===== src/rtl/nonce_report_arbiter.sv =====
// Round-robin arbiter that collects per-core golden nonces and feeds them one word at a time to serial_transmit.
// Optional build macro NONCE_FLUSH_ON_WORK_EN: a new_work pulse discards all pending nonces.
module nonce_report_arbiter #(
    parameter int unsigned NUM_CORES    = 4,
    parameter int unsigned IDX_W        = 2,
    parameter int unsigned BUSY_TIMEOUT = 7
) (
    input  logic                    clk,
    input  logic                    reset,
    input  logic [NUM_CORES-1:0]    nonce_valid,
    input  logic [32*NUM_CORES-1:0] nonce_in,
    input  logic                    new_work,
    output logic [31:0]             tx_word,
    output logic                    tx_send,
    input  logic                    tx_busy,
    output logic [NUM_CORES-1:0]    pending,
    output logic [7:0]              drop_count
);

    typedef enum logic [1:0] {
        IDLE,
        SEND,
        WAIT_BUSY,
        WAIT_DONE
    } state_t;

    state_t                        state_q, state_d;
    logic [IDX_W-1:0]              rr_q, rr_d;
    logic [IDX_W-1:0]              gnt_q, gnt_d;
    logic [7:0]                    cnt_q, cnt_d;
    logic [NUM_CORES-1:0]          pending_q, pending_d;
    logic [NUM_CORES-1:0][31:0]    slot_q, slot_d;
    logic [31:0]                   tx_word_q, tx_word_d;
    logic                          tx_send_q, tx_send_d;
    logic [7:0]                    drop_q, drop_d;

    logic                          found;
    logic [IDX_W-1:0]              sel;
    logic [31:0]                   sel_word;
    logic [NUM_CORES-1:0]          clr;
    logic                          flush;
    logic                          dropped;

`ifdef NONCE_FLUSH_ON_WORK_EN
    assign flush = new_work;
`else
    logic unused_new_work;
    assign unused_new_work = new_work;
    assign flush = 1'b0;
`endif

    // Two passes: first set index at or above rr_q, otherwise the lowest set index (wrap).
    always_comb begin
        found    = 1'b0;
        sel      = '0;
        sel_word = '0;
        for (int unsigned i = 0; i < NUM_CORES; i++) begin
            if (!found && pending_q[i] && (i >= 32'(rr_q))) begin
                found = 1'b1;
                sel   = IDX_W'(i);
            end
        end
        for (int unsigned i = 0; i < NUM_CORES; i++) begin
            if (!found && pending_q[i]) begin
                found = 1'b1;
                sel   = IDX_W'(i);
            end
        end
        for (int unsigned i = 0; i < NUM_CORES; i++) begin
            if (32'(sel) == i) begin
                sel_word = slot_q[i];
            end
        end
    end

    always_comb begin
        state_d   = state_q;
        rr_d      = rr_q;
        gnt_d     = gnt_q;
        cnt_d     = cnt_q;
        tx_word_d = tx_word_q;
        tx_send_d = 1'b0;
        clr       = '0;
        unique case (state_q)
            IDLE: begin
                if (found) begin
                    gnt_d     = sel;
                    tx_word_d = sel_word;
                    state_d   = SEND;
                    for (int unsigned i = 0; i < NUM_CORES; i++) begin
                        clr[i] = (32'(sel) == i);
                    end
                end
            end
            SEND: begin
                tx_send_d = 1'b1;
                cnt_d     = '0;
                if (!tx_busy) begin
                    state_d = WAIT_BUSY;
                end
            end
            WAIT_BUSY: begin
                if (tx_busy) begin
                    state_d = WAIT_DONE;
                    cnt_d   = '0;
                end else if (cnt_q == 8'(BUSY_TIMEOUT - 1)) begin
                    state_d = IDLE;
                    cnt_d   = '0;
                end else begin
                    cnt_d = cnt_q + 8'd1;
                end
            end
            WAIT_DONE: begin
                if (!tx_busy) begin
                    state_d = IDLE;
                    rr_d    = (32'(gnt_q) == NUM_CORES - 1) ? '0 : gnt_q + 1'b1;
                end
            end
            default: state_d = IDLE;
        endcase
    end

    // A capture into a slot being granted (or flushed) this cycle wins over the clear.
    always_comb begin
        slot_d    = slot_q;
        pending_d = flush ? '0 : (pending_q & ~clr);
        dropped   = 1'b0;
        for (int unsigned i = 0; i < NUM_CORES; i++) begin
            if (nonce_valid[i]) begin
                if (!pending_q[i] || clr[i] || flush) begin
                    slot_d[i]    = nonce_in[32*i +: 32];
                    pending_d[i] = 1'b1;
                end else begin
                    dropped = 1'b1;
                end
            end
        end
        drop_d = (dropped && (drop_q != 8'hFF)) ? drop_q + 8'd1 : drop_q;
    end

    always_ff @(posedge clk) begin
        if (reset) begin
            state_q   <= IDLE;
            rr_q      <= '0;
            gnt_q     <= '0;
            cnt_q     <= '0;
            pending_q <= '0;
            slot_q    <= '0;
            tx_word_q <= '0;
            tx_send_q <= 1'b0;
            drop_q    <= '0;
        end else begin
            state_q   <= state_d;
            rr_q      <= rr_d;
            gnt_q     <= gnt_d;
            cnt_q     <= cnt_d;
            pending_q <= pending_d;
            slot_q    <= slot_d;
            tx_word_q <= tx_word_d;
            tx_send_q <= tx_send_d;
            drop_q    <= drop_d;
        end
    end

    assign tx_word    = tx_word_q;
    assign tx_send    = tx_send_q;
    assign pending    = pending_q;
    assign drop_count = drop_q;

endmodule


===== config.mk =====
export PLATFORM = ihp-sg13g2
export DESIGN_NAME = nonce_report_arbiter
export DESIGN_NICKNAME = d
export VERILOG_FILES = /design/src/rtl/nonce_report_arbiter.sv
export SDC_FILE = /design/constraint.sdc
export NUM_CORES = 1
export LEC_CHECK = 0
export ABC_AREA = 1
export BUFFER_PORTS_ARGS = -buffer_cell sg13g2_buf_2
export CAP_MARGIN = 40
export CORE_ASPECT_RATIO = 0.6
export CORE_MARGIN = 22
export CORE_UTILIZATION = 35
export CTS_CLUSTER_SIZE = 8
export DETAILED_ROUTE_END_ITERATION = 10
export HOLD_SLACK_MARGIN = 0.12
export PLACE_DENSITY_LB_ADDON = 0.3
export SLEW_MARGIN = 40
export SYNTH_ARGS = -nofsm -noshare
export SYNTH_HDL_FRONTEND = slang
export SYNTH_SLANG_ARGS = --single-unit

===== constraint.sdc =====
create_clock -name clk -period 1.4 [get_ports clk]
set_clock_uncertainty 0.2 [all_clocks]
set_input_delay 0.28 -clock clk [delete_from_list [all_inputs] [get_ports clk]]
set_output_delay 0.28 -clock clk [all_outputs]
set_load 0.05 [all_outputs]

### Word level (Yosys, flattened, before mapping)

Cells that the tools add are included.

* add/sub/neg operators: 3
* order comparisons: 3
* eq/ne operators: 13
* muxes and demuxes: 48
* bitwise operators: 3
* reduce and logical (&&, ||, !) cells: 36

Operator list (count)
* 2-to-1 mux 32 bit: 4
* 2-to-1 mux 1 bit: 26
* 2-to-1 mux 2 bit: 12
* adder 8 x 1 -> 8 bit (second input constant): 2
* 2-to-1 mux 8 bit: 2
* one-hot mux 8 bit (2 select lines): 1
* AND reduction 2 bit: 6
* logical AND 1 bit: 11
* zero test 1 bit: 11
* == test 2 bit (second input constant): 5
* == test 8 x 3 -> 1 bit (second input constant): 1
* 2-to-1 mux 4 bit: 2
* inequality test 8 bit (second input constant): 1
* one-hot mux 2 bit (4 select lines): 1
* inequality test 2 bit (second input constant): 3
* AND 4 bit: 1
* == test 2 x 1 -> 1 bit (second input constant): 2
* >= comparator 1 x 2 -> 1 bit (first input constant): 2
* zero test 2 bit: 2
* logical OR 1 bit: 4
* NOT 4 bit: 1
* AND reduction 4 bit: 1
* inequality test 3 bit (second input constant): 1
* adder 2 x 1 -> 2 bit (second input constant): 1
* 3 further kinds: 3

* register bits after elaboration: 187
* input port bits: 136
* output and inout port bits: 45
* logic and storage cells: 118

### Logic depth before layout (Yosys ltp)

Gate-level depths: netlist (run 1).

* depth after elaboration: 39
* depth in mapped cells: 16
* gate-level depth less buffers: 15

### Least setup slack after synthesis (run 1)

OpenSTA, ideal clock, no wires.

* kind: register to register
* start point: register pending_q[0] (netlist: pending[0])
* end point: register slot_q[10] (netlist name)
* library setup time: 123 ps
* arrival: 1358 ps
* required time: 1077 ps
* slack: -281 ps
* stages on the path, launching flop included: 15
* buffers on the path: 3
* period minus slack after synthesis: 1681 ps
* cell sequence: dfrbpq_1 nand2_1 nand2_1 nand2_2 nand2_1 nor2b_1 buf_2 nor2_2 nand3_1 nand2_2 nand2_1 buf_8 buf_8 o21ai_1 a21oi_1

* longest elaborated chain between the ends: 30
* elaborated cells between the ends (all ways): 38
* those cells by class: 17 x mux; 21 x reduce/logical

RTL lines
* from (decl): RTL line 31 `logic [NUM_CORES-1:0] pending_q, pending_d;`
* from (signal assigned): RTL line 157 `pending_q <= pending_d;`
* logical AND 1 bit: RTL line 58 `if (!found && pending_q[i] && (i >= 32'(rr_q))) begin`
* 2-to-1 mux 1 bit: RTL line 58
* zero test 1 bit: RTL line 58
* logical AND 1 bit (2 in series): RTL line 58
* 2-to-1 mux 1 bit: RTL line 58
* zero test 1 bit: RTL line 58
* logical AND 1 bit (2 in series): RTL line 58
* 2-to-1 mux 1 bit: RTL line 58
* [12 not listed]
* zero test 1 bit: RTL line 64 `if (!found && pending_q[i]) begin`
* logical AND 1 bit: RTL line 64
* 2-to-1 mux 2 bit: RTL line 64
* zero test 2 bit: RTL line 91 `clr[i] = (32'(sel) == i);`
* 2-to-1 mux 4 bit: RTL line 86 `if (found) begin`
* 2-to-1 mux 4 bit: RTL line 84 `unique case (state_q)`
* logical OR 1 bit (*): RTL line 130 `if (!pending_q[i] || clr[i] || flush) begin`
* AND reduction 2 bit (no line) (*)
* to (signal assigned): RTL line 158 `slot_q <= slot_d;`
* to (decl): RTL line 32 `logic [NUM_CORES-1:0][31:0] slot_q, slot_d;`

Mark *: on every way between the ends. The rest lies on a longest branch, timed or not.
A chain may end at the register's enable or synchronous reset.

### Final worst setup path (run 1)

* start point: register rr_q[0]
* end point: register slot_q[28] (netlist name)

* longest elaborated chain between the ends: 31
* elaborated cells between the ends (all ways): 40
* those cells by class: 3 x order compare; 17 x mux; 20 x reduce/logical

RTL lines
* from (decl): RTL line 28 `logic [IDX_W-1:0] rr_q, rr_d;`
* from (signal assigned): RTL line 154 `rr_q <= rr_d;`
* >= comparator 1 x 2 -> 1 bit: RTL line 58
* logical AND 1 bit: RTL line 58
* 2-to-1 mux 1 bit: RTL line 58
* zero test 1 bit: RTL line 58
* logical AND 1 bit (2 in series): RTL line 58
* 2-to-1 mux 1 bit: RTL line 58
* zero test 1 bit: RTL line 58
* logical AND 1 bit (2 in series): RTL line 58
* [13 not listed]
* zero test 1 bit: RTL line 64
* logical AND 1 bit: RTL line 64
* 2-to-1 mux 2 bit: RTL line 64
* zero test 2 bit: RTL line 91
* 2-to-1 mux 4 bit (*): RTL line 86
* 2-to-1 mux 4 bit (*): RTL line 84
* logical OR 1 bit (*): RTL line 130
* AND reduction 2 bit (no line) (*)

Marks and branches as above.

==> impl_metrics.tcl, run 1 <==
set metrics [dict create \
    status "finished, violations left" \
    violations "max-fanout violations, negative setup slack" \
    rr_startpoint "rr_q[0]" \
    worstPathCellList "nand2_2, nand2_2, nand4_1, buf_2, nor3_2, nor2b_1, nand3_1, nand2_2, nand2_2, buf_4, buf_4, o21ai_1, a21oi_1" \
    io_buffer_count 179 \
    drtIter0Drc 420 \
    fin_ws_ps -289 \
    antenna_cells 0 \
    hold_violations 0 \
    worst_pin_slew_ps 259 \
    core-area_sq_um 44500 \
    htreeDepth 5 \
    synth_most_common_cell "a21oi_1" \
    ir_drop_mv 9.78 \
    critPathKind "reg2reg" \
    synthDistinctLibCells 26 \
    tritoncts "built" \
    yosysSeqAreaShare_pct 57.9 \
    finalCritPeriodShare_pct 121 \
    grt_pass1_vias 10100 \
    cp_top_family "simple AND/OR/NAND/NOR gates" \
    power_density_nw_per_um2 580 \
    endpoint_kind "flip-flop" \
    start_kind "flip-flop" \
    final_cell_area_sq_um 28400 \
    grt_pass1_wl_um 70900 \
    ys_ff_latch 187 \
    cts.sinks 187 \
    synth_warnings 1 \
    path_max_fanout 6 \
    slew_headroom_pct 89.7 \
    final_util_pct 63.9 \
    cts_buffers 49 \
    synth_top_area_share_pct 57.9 \
    area_growth_pct 79.8 \
    dp_hpwl_um 34000 \
    slowest_stage "dfrbpq_2" \
    synth_cells 988 \
    vias_per_cell 5.11 \
    clk_latency_ps 370 \
    period_minus_slack_ps 1690 \
    slowest_delay_ps 200 \
    grt_antenna_before_repair 0 \
    die_x_um 318 \
    io_pins 181 \
    drc 0 \
    final_layout_size_suffix_gt1_share_pct 25.5 \
    fin_total_pwr_mw 16.5 \
    crit_arrival_ps 1730 \
    die_area_sq_um 66500 \
    fmax_mhz 592 \
    p_leak_nw 1320 \
    cts_root_buf "buf_8" \
    worstPathBufferInverterCount 3 \
    syn-cell-area_sq_um 15800 \
    hold_class "reg2reg" \
    cts.path.max_buffers 3 \
    dr.pass1.iters 4 \
    grt_max_degree 17 \
    synth_area_leaders "dfrbpq_1 (58%), a21oi_1 (11%), o21ai_1 (9.6%), inv_1 (5.5%), nand2_1 (3.0%)" \
    wire_per_inst_um 26.4 \
    yosys.area.top_type "dfrbpq_1" \
    rsz0062_at_grt "yes" \
    synth_ff_type "dfrbpq_1" \
    clk_pin_slew_ps 30 \
    n_tap_cell 0 \
    route.vias.total 9228 \
    syn_avg_cell_area_sq_um 16.0 \
    hp-start "slot_q[0]" \
    rows 43 \
    detail-route-antenna-nets 0 \
    start_util_pct 35.5 \
    gr-total-overflow 0 \
    routed_wl_um 47700 \
    drv_fanout 1 \
    worstPathRequired_ps 1440 \
    die_h_um 209 \
    synthTopCellsByCount "a21oi_1 (191), dfrbpq_1 (187), o21ai_1 (167)" \
    finalSetupViolCount 166 \
    crit_top_cell "nand2_2" \
    place.gp.congestion 0.553 \
    nNetsFinal 1940 \
    critPathLaunch "rr_q[0]" \
    placed_cell_area_sq_um 20400 \
    slew_violations 0 \
    drv_cap 0 \
    track_usage_pct 9.37 \
]
[worst reg2reg max path, stage delays in order (launching register included)]
cell      delay [ps]
dfrbpq_2         200
nand2_2           60
nand2_2           40
nand4_1          170
buf_2            140
nor3_2            90
nor2b_1           60
nand3_1           80
nand2_2           70
nand2_2           80
buf_4            120
buf_4            100
o21ai_1           70
a21oi_1           80
[logic make-up (layout without fill, tap and decap cells)]
logic type / after synthesis / count (layout) / share of synthesized area [%]
AO/OA/AOI/OAI: 396 / 396 / 23.7
buffers and inverters: 230 / 863 / 9.37
flip-flops: 187 / 187 / 57.9
AND/OR/NAND/NOR: 170 / 170 / 8.57
XOR/XNOR: 4 / 4 / 0.367
other: 1 / 187 / 0.0459
[cell type report]
class | count | area, sq um
clock buffers | 49 | 1500
multi-input cells | 570 | 5450
tie cells | 187 | 1360
fillers | 2093 | 16100
repair buffers | 648 | 10000
flip-flops and latches | 187 | 9180
inverters | 161 | 924
clock inverters | 5 | 27.2
[sequential cells by signal (all words and copies together) (netlist names)]
name and cells:
slot_q 128, tx_word 32, cnt_q 8, drop_count 8, pending 4, gnt_q 2
rr_q 2, state_q 2, tx_send 1
[metrics by stage]
step	setup TNS (ps)	std cells	worst slack [ps]	hold slack (ps)
global route	-45490	1807	-398	137
CTS	-19710	1798	-194	121
floorplan	-6140	1174	-146	58.9
detailed placement	-29870	1477	-268	78.5
finish	-31570	1807	-289	107
global placement	-24740	1476	-246	74.8
[timing repair]
item | CTS | global route
setup buffers | 32 | 18
pin swaps | 65 | 63
endpoints found under the hold margin | 149 | 0
setup endpoints to repair | 171 | 178
resized for setup | 179 | 72
hold buffers | 236 | 0
[cell usage in the layout (no fill, tap or decap), types with 25 or more instances in the layout]
| cell | count |
|---|---|
| a221oi_1 | 25 |
| nand2_2 | 35 |
| o21ai_1 | 167 |
| tiehi | 187 |
| buf_16 | 67 |
| dlygate4sd3_1 | 236 |
| buf_2 | 219 |
| nor2_1 | 45 |
| inv_1 | 159 |
| buf_1 | 87 |
| a21oi_1 | 170 |
| buf_8 | 80 |
| dfrbpq_1 | 178 |
| nand2_1 | 36 |
[where the power goes]
part	switching [mW]	internal, mW	total (mW)
Combinational	1.48	1.85	3.34
Sequential	0.190	7.85	8.04
Clock	1.73	3.40	5.13
[path summary, 6_finish.rpt]
check	end	slack, ps	cells after the start
worst max-delay path	slot_q[28]	-290	13
worst min-delay path	slot_q[0]	110	2
worst max register to register	slot_q[28]	-290	13
worst min register to register	slot_q[0]	110	2
[routing by layer]
metal   routed length (um)  vias up  global-route usage [%]
Metal5                   0        -                       0
Metal4                 837        0                   0.113
Metal3               22800      155                    16.6
Metal1                   -     4917                       -
Metal2               24100     4156                    21.3
Power figures use the tool's default switching activity.
==> run 2, diff against run 1 <==
==> constraint.sdc (replaced) <==
create_clock -name clk -period 1.4 [get_ports clk]
set_clock_uncertainty 0.2 [all_clocks]
set_input_delay 0.28 -clock clk [delete_from_list [all_inputs] [get_ports clk]]
set_output_delay 0.28 -clock clk [all_outputs]
set_load 0.02 [all_outputs]
==> impl_metrics.tcl, run 2 (synthesis gave the netlist of run 1 again) <==
set metrics [dict create \
    die_x_um 318 \
    metal2_length_um 24100 \
    drtIter0Drc 434 \
    metal3_length_um 23200 \
    hold_class "reg2reg" \
    drv_fanout 1 \
    vias_per_cell 5.20 \
    htreeDepth 5 \
    ir_drop_mv 11.5 \
    p_leak_nw 1330 \
    fillCellCount 2155 \
    path_max_fanout 5 \
    dpl_worst_slack_ps -249 \
    cts_buffers 49 \
    power_switching_mw 3.22 \
    largest_register "slot_q" \
    fmax_mhz 601 \
    status "finished, violations left" \
    wire_per_inst_um 26.9 \
    routed_wl_um 48400 \
    power_frac_seq_pct 49.9 \
    combPwrFrac_pct 18.4 \
    track_usage_pct 9.36 \
    n_tap_cell 0 \
    slew_headroom_pct 87.7 \
    cts_root_buf "buf_8" \
    start_kind "flip-flop" \
    multi_input_area_sq_um 5620 \
    rsz0062_at_grt "yes" \
    fin_ws_ps -263 \
    drc 0 \
    rows 43 \
    detail-route-antenna-nets 0 \
    switching_share_pct 20.0 \
    final_common_cell "dlygate4sd3_1" \
    clk_latency_ps 380 \
    crit_arrival_ps 1710 \
    slew_violations 0 \
    nNetsFinal 1932 \
    finalCritPeriodShare_pct 119 \
    violations "max-fanout violations, negative setup slack" \
    final_util_pct 62.6 \
    largest_reg_flops 128 \
    dr.pass1.iters 5 \
    finalSetupViolCount 170 \
    hold_violations 0 \
    endpoint_kind "flip-flop" \
    final_layout_size_suffix_gt1_share_pct 27.2 \
    cts.path.max_buffers 3 \
    fin_total_pwr_mw 16.1 \
    route.metal4.wl_um 943 \
    grt_antenna_before_repair 0 \
    place.gp.congestion 0.556 \
    io_pins 181 \
    drv_cap 0 \
    reg2reg_depth 13 \
    worstPathRequired_ps 1450 \
    dr.max_layer_used "Metal5" \
    gr-total-overflow 0 \
    power_density_nw_per_um2 577 \
    cts.sinks 187 \
    period_minus_slack_ps 1660 \
    regArea_sq_um 9170 \
    layout_common_cells "dlygate4sd3_1 (237), buf_2 (219), tiehi (187)" \
    io_buffer_count 179 \
    final_cell_area_sq_um 27900 \
    critPathKind "reg2reg" \
    start_util_pct 35.5 \
    route.vias.total 9346 \
    placed_cell_area_sq_um 20400 \
    die_area_sq_um 66500 \
    grt_pass1_vias 9868 \
    clk_pin_slew_ps 30 \
    p_clk_share_pct 31.8 \
    dp_hpwl_um 34700 \
    grt_max_degree 17 \
    worst_pin_slew_ps 309 \
    internal-power_mw 12.9 \
    area_growth_pct 76.4 \
    grt_pass1_wl_um 70300 \
    whs_path_depth 2 \
    antenna_cells 0 \
    tritoncts "built" \
    core-area_sq_um 44500 \
    die_h_um 209 \
]
[run 2: cell count changes in the layout (fill, tap and decap cells not counted), moves of 3 or more]
cell | previous run | this run
a21oi_1 | 170 | 148
a21oi_2 | 22 | 44
nor2_2 | 9 | 22
nand2_1 | 36 | 29
dfrbpq_2 | 9 | 6
buf_16 | 67 | 43
dfrbpq_1 | 178 | 181
nor2_1 | 45 | 32
buf_8 | 80 | 96
nand2_2 | 35 | 42
[run 2: worst paths after layout]
kind | startpoint | to | slack (ps)
min | slot_q[18] | slot_q[18] | 110
max reg2reg | rr_q[0] | tx_word[28] | -260
max | rr_q[0] | tx_word[28] | -260
min reg2reg | slot_q[18] | slot_q[18] | 110
[run 2: area by class of cell]
cell class / instances / area share [%]
inverter: 161 / 3.25
timing repair buffer: 640 / 33.4
multi-input combinational: 570 / 20.2
sequential: 187 / 32.9
tie: 187 / 4.86
clock buffer: 49 / 5.39
clock inverter: 5 / 0.0975
[run 2: routing by layer]
layer | global-route usage, % | vias to the layer above
Metal1 | - | 4908
Metal2 | 21.3 | 4250
Metal3 | 16.6 | 182
Metal4 | 0.0994 | 6
Metal5 | 0 | -
[run 2: worst max-delay path: stages, from the launching register on]
cell	delay (ps)
dfrbpq_2	200
nand2_2	70
nand2_2	50
nand4_1	130
buf_2	110
a21oi_2	70
buf_2	100
buf_8	80
buf_2	100
buf_16	80
a22oi_1	70
o21ai_1	80
nand2_2	120
a21oi_2	70
[run 2: repair_timing]
action | 4_1_cts | 5_1_grt
endpoints found under the hold margin | 149 | 1
gates resized for setup | 143 | 116
endpoints found under the setup margin | 170 | 180
hold buffers | 236 | 1
pin swaps | 66 | 69
setup buffers | 32 | 17
[run 2: per-stage QoR]
step	TNS (ps)	std cells	hold WS, ps
finish	-23180	1799	107
global route	-41090	1799	134
CTS	-19110	1801	-62.2
detailed placement	-25050	1480	78.4
global placement	-22930	1479	75.6
floorplan	-3030	1174	58.9
[run 2: power groups by stage]
stage | sequential [mW] | combinational [mW] | clock [mW]
finish | 8.03 | 2.96 | 5.12
global route | 8.06 | 3.18 | 5.39
global placement | 8.08 | 1.75 | 0
floorplan | 8.10 | 0.809 | 0
detailed placement | 8.09 | 1.78 | 0
CTS | 8.02 | 2.68 | 5.16
==> run 3, diff against run 2 <==
- SETUP_SLACK_MARGIN: default -> 0.3
==> impl_metrics.tcl, run 3 (synthesis gave the netlist of run 1 again) <==
set metrics [dict create \
    grt_pass1_vias 10100 \
    die_x_um 318 \
    hold_violations 0 \
    final_util_pct 65.5 \
    dpl_worst_slack_ps -255 \
    drtIter0Drc 410 \
    period_minus_slack_ps 1680 \
    wire_per_inst_um 25.9 \
    grt_antenna_before_repair 0 \
    clk_pin_slew_ps 30 \
    whs_ps 62.3 \
    io_pins 181 \
    place.gp.congestion 0.540 \
    vias_per_cell 5.09 \
    largest_register "slot_q" \
    track_usage_pct 9.36 \
    io_buffer_count 179 \
    hold_class "in2reg" \
    gr-total-overflow 0 \
    routed_wl_um 48000 \
    violations "max-fanout violations, negative setup slack" \
    cts_buffers 49 \
    place_inst 1483 \
    grt_max_degree 17 \
    cts.path.max_buffers 3 \
    drc 0 \
    fin_total_pwr_mw 16.5 \
    n_tap_cell 0 \
    die_area_sq_um 66500 \
    ir_drop_mv 7.54 \
    worst_pin_slew_ps 275 \
    metal2_length_um 24700 \
    placed_cell_area_sq_um 20500 \
    antenna_cells 0 \
    clk_latency_ps 380 \
    drv_fanout 1 \
    status "finished, violations left" \
    finalSetupViolCount 170 \
    detail-route-antenna-nets 0 \
    final_common_cell "dlygate4sd3_1" \
    endpoint_kind "flip-flop" \
    cts.sinks 187 \
    fmax_mhz 594 \
    slowest_delay_ps 210 \
    fillCellCount 2086 \
    core-area_sq_um 44500 \
    fin_ws_ps -285 \
    path_max_fanout 6 \
    rsz0062_at_grt "yes" \
    layout_common_cells "dlygate4sd3_1 (235), tiehi (187), buf_2 (184)" \
    crit_top_cell "nand2_2" \
    start_util_pct 35.5 \
    cts_root_buf "buf_8" \
    start_kind "flip-flop" \
    grt_pass1_wl_um 70900 \
    p_leak_nw 1280 \
    finalCritPeriodShare_pct 120 \
    tritoncts "built" \
    crit_arrival_ps 1730 \
    dr.pass1.iters 5 \
    fin_cells 1858 \
    metal3_length_um 21900 \
    power_density_nw_per_um2 566 \
    drv_cap 0 \
    worstPathCellList "nand2_2, nand2_2, nand4_1, buf_2, buf_1, nand2_2, nand2_2, nand2_2, buf_2, nand2_2, buf_1, buf_2, buf_8, o21ai_1, a21oi_1" \
    slew_headroom_pct 89.0 \
    final_layout_size_suffix_gt1_share_pct 29.7 \
    area_growth_pct 84.6 \
    worstPathRequired_ps 1450 \
    htreeDepth 5 \
    final.setup.tns_ps -26590 \
    nNetsFinal 1989 \
    rows 43 \
    route.vias.total 9459 \
    largest_reg_flops 128 \
    route.metal4.wl_um 1350 \
    final_cell_area_sq_um 29200 \
    critPathKind "reg2reg" \
    die_h_um 209 \
    slowest_stage "dfrbpq_2" \
    dp_hpwl_um 33500 \
    slew_violations 0 \
]
==> run 3: power breakdown <==
group / switching (mW) / internal [mW] / total (mW)
Combinational: 1.34 / 1.94 / 3.28
Sequential: 0.210 / 7.88 / 8.09
Clock: 1.73 / 3.42 / 5.15
Total: 3.28 / 13.2 / 16.5
==> run 3: what timing repair did <==
action | 4_1_cts | 5_1_grt
endpoints found under the setup margin | 228 | 231
pin swaps | 73 | 76
hold buffers | 233 | 3
resized for setup | 269 | 84
hold endpoints to repair | 154 | 29
setup buffers | 62 | 22
==> run 3: layer usage <==
metal | part of all wire (%) | up-vias | GRT usage [%]
Metal1 | - | 5031 | -
Metal2 | 51 | 4236 | 22.0
Metal3 | 46 | 190 | 15.8
Metal4 | 2.8 | 2 | 0.358
Metal5 | 0.027 | - | 0
==> run 3: worst paths after layout <==
| kind | from | endpoint | slack (ps) | depth (start not counted) |
|---|---|---|---|---|
| setup / recovery | rr_q[0] | slot_q[55] | -280 | 15 |
| hold / removal | nonce_valid[1] | slot_q[61] | 60 | 4 |
| setup reg to reg | rr_q[0] | slot_q[55] | -280 | 15 |
| hold reg to reg | slot_q[54] | slot_q[54] | 90 | 2 |
==> run 3: area by class of cell <==
class	instances	area (sq um)	area share, %
timing repair buffer	697	10500	35.9
inverter	161	933	3.19
clock buffer	51	1520	5.20
multi-input combinational	570	5640	19.3
tie	187	1360	4.65
clock inverter	5	27.2	0.0932
sequential	187	9240	31.7
==> run 3: critical path: cells and delay by family (launching register included) <==
kind	cells	cell delay [ps]
flip-flops	1	210
AND/OR/NAND/NOR	7	460
AO/OA/AOI/OAI	2	160
buffers and inverters	6	530
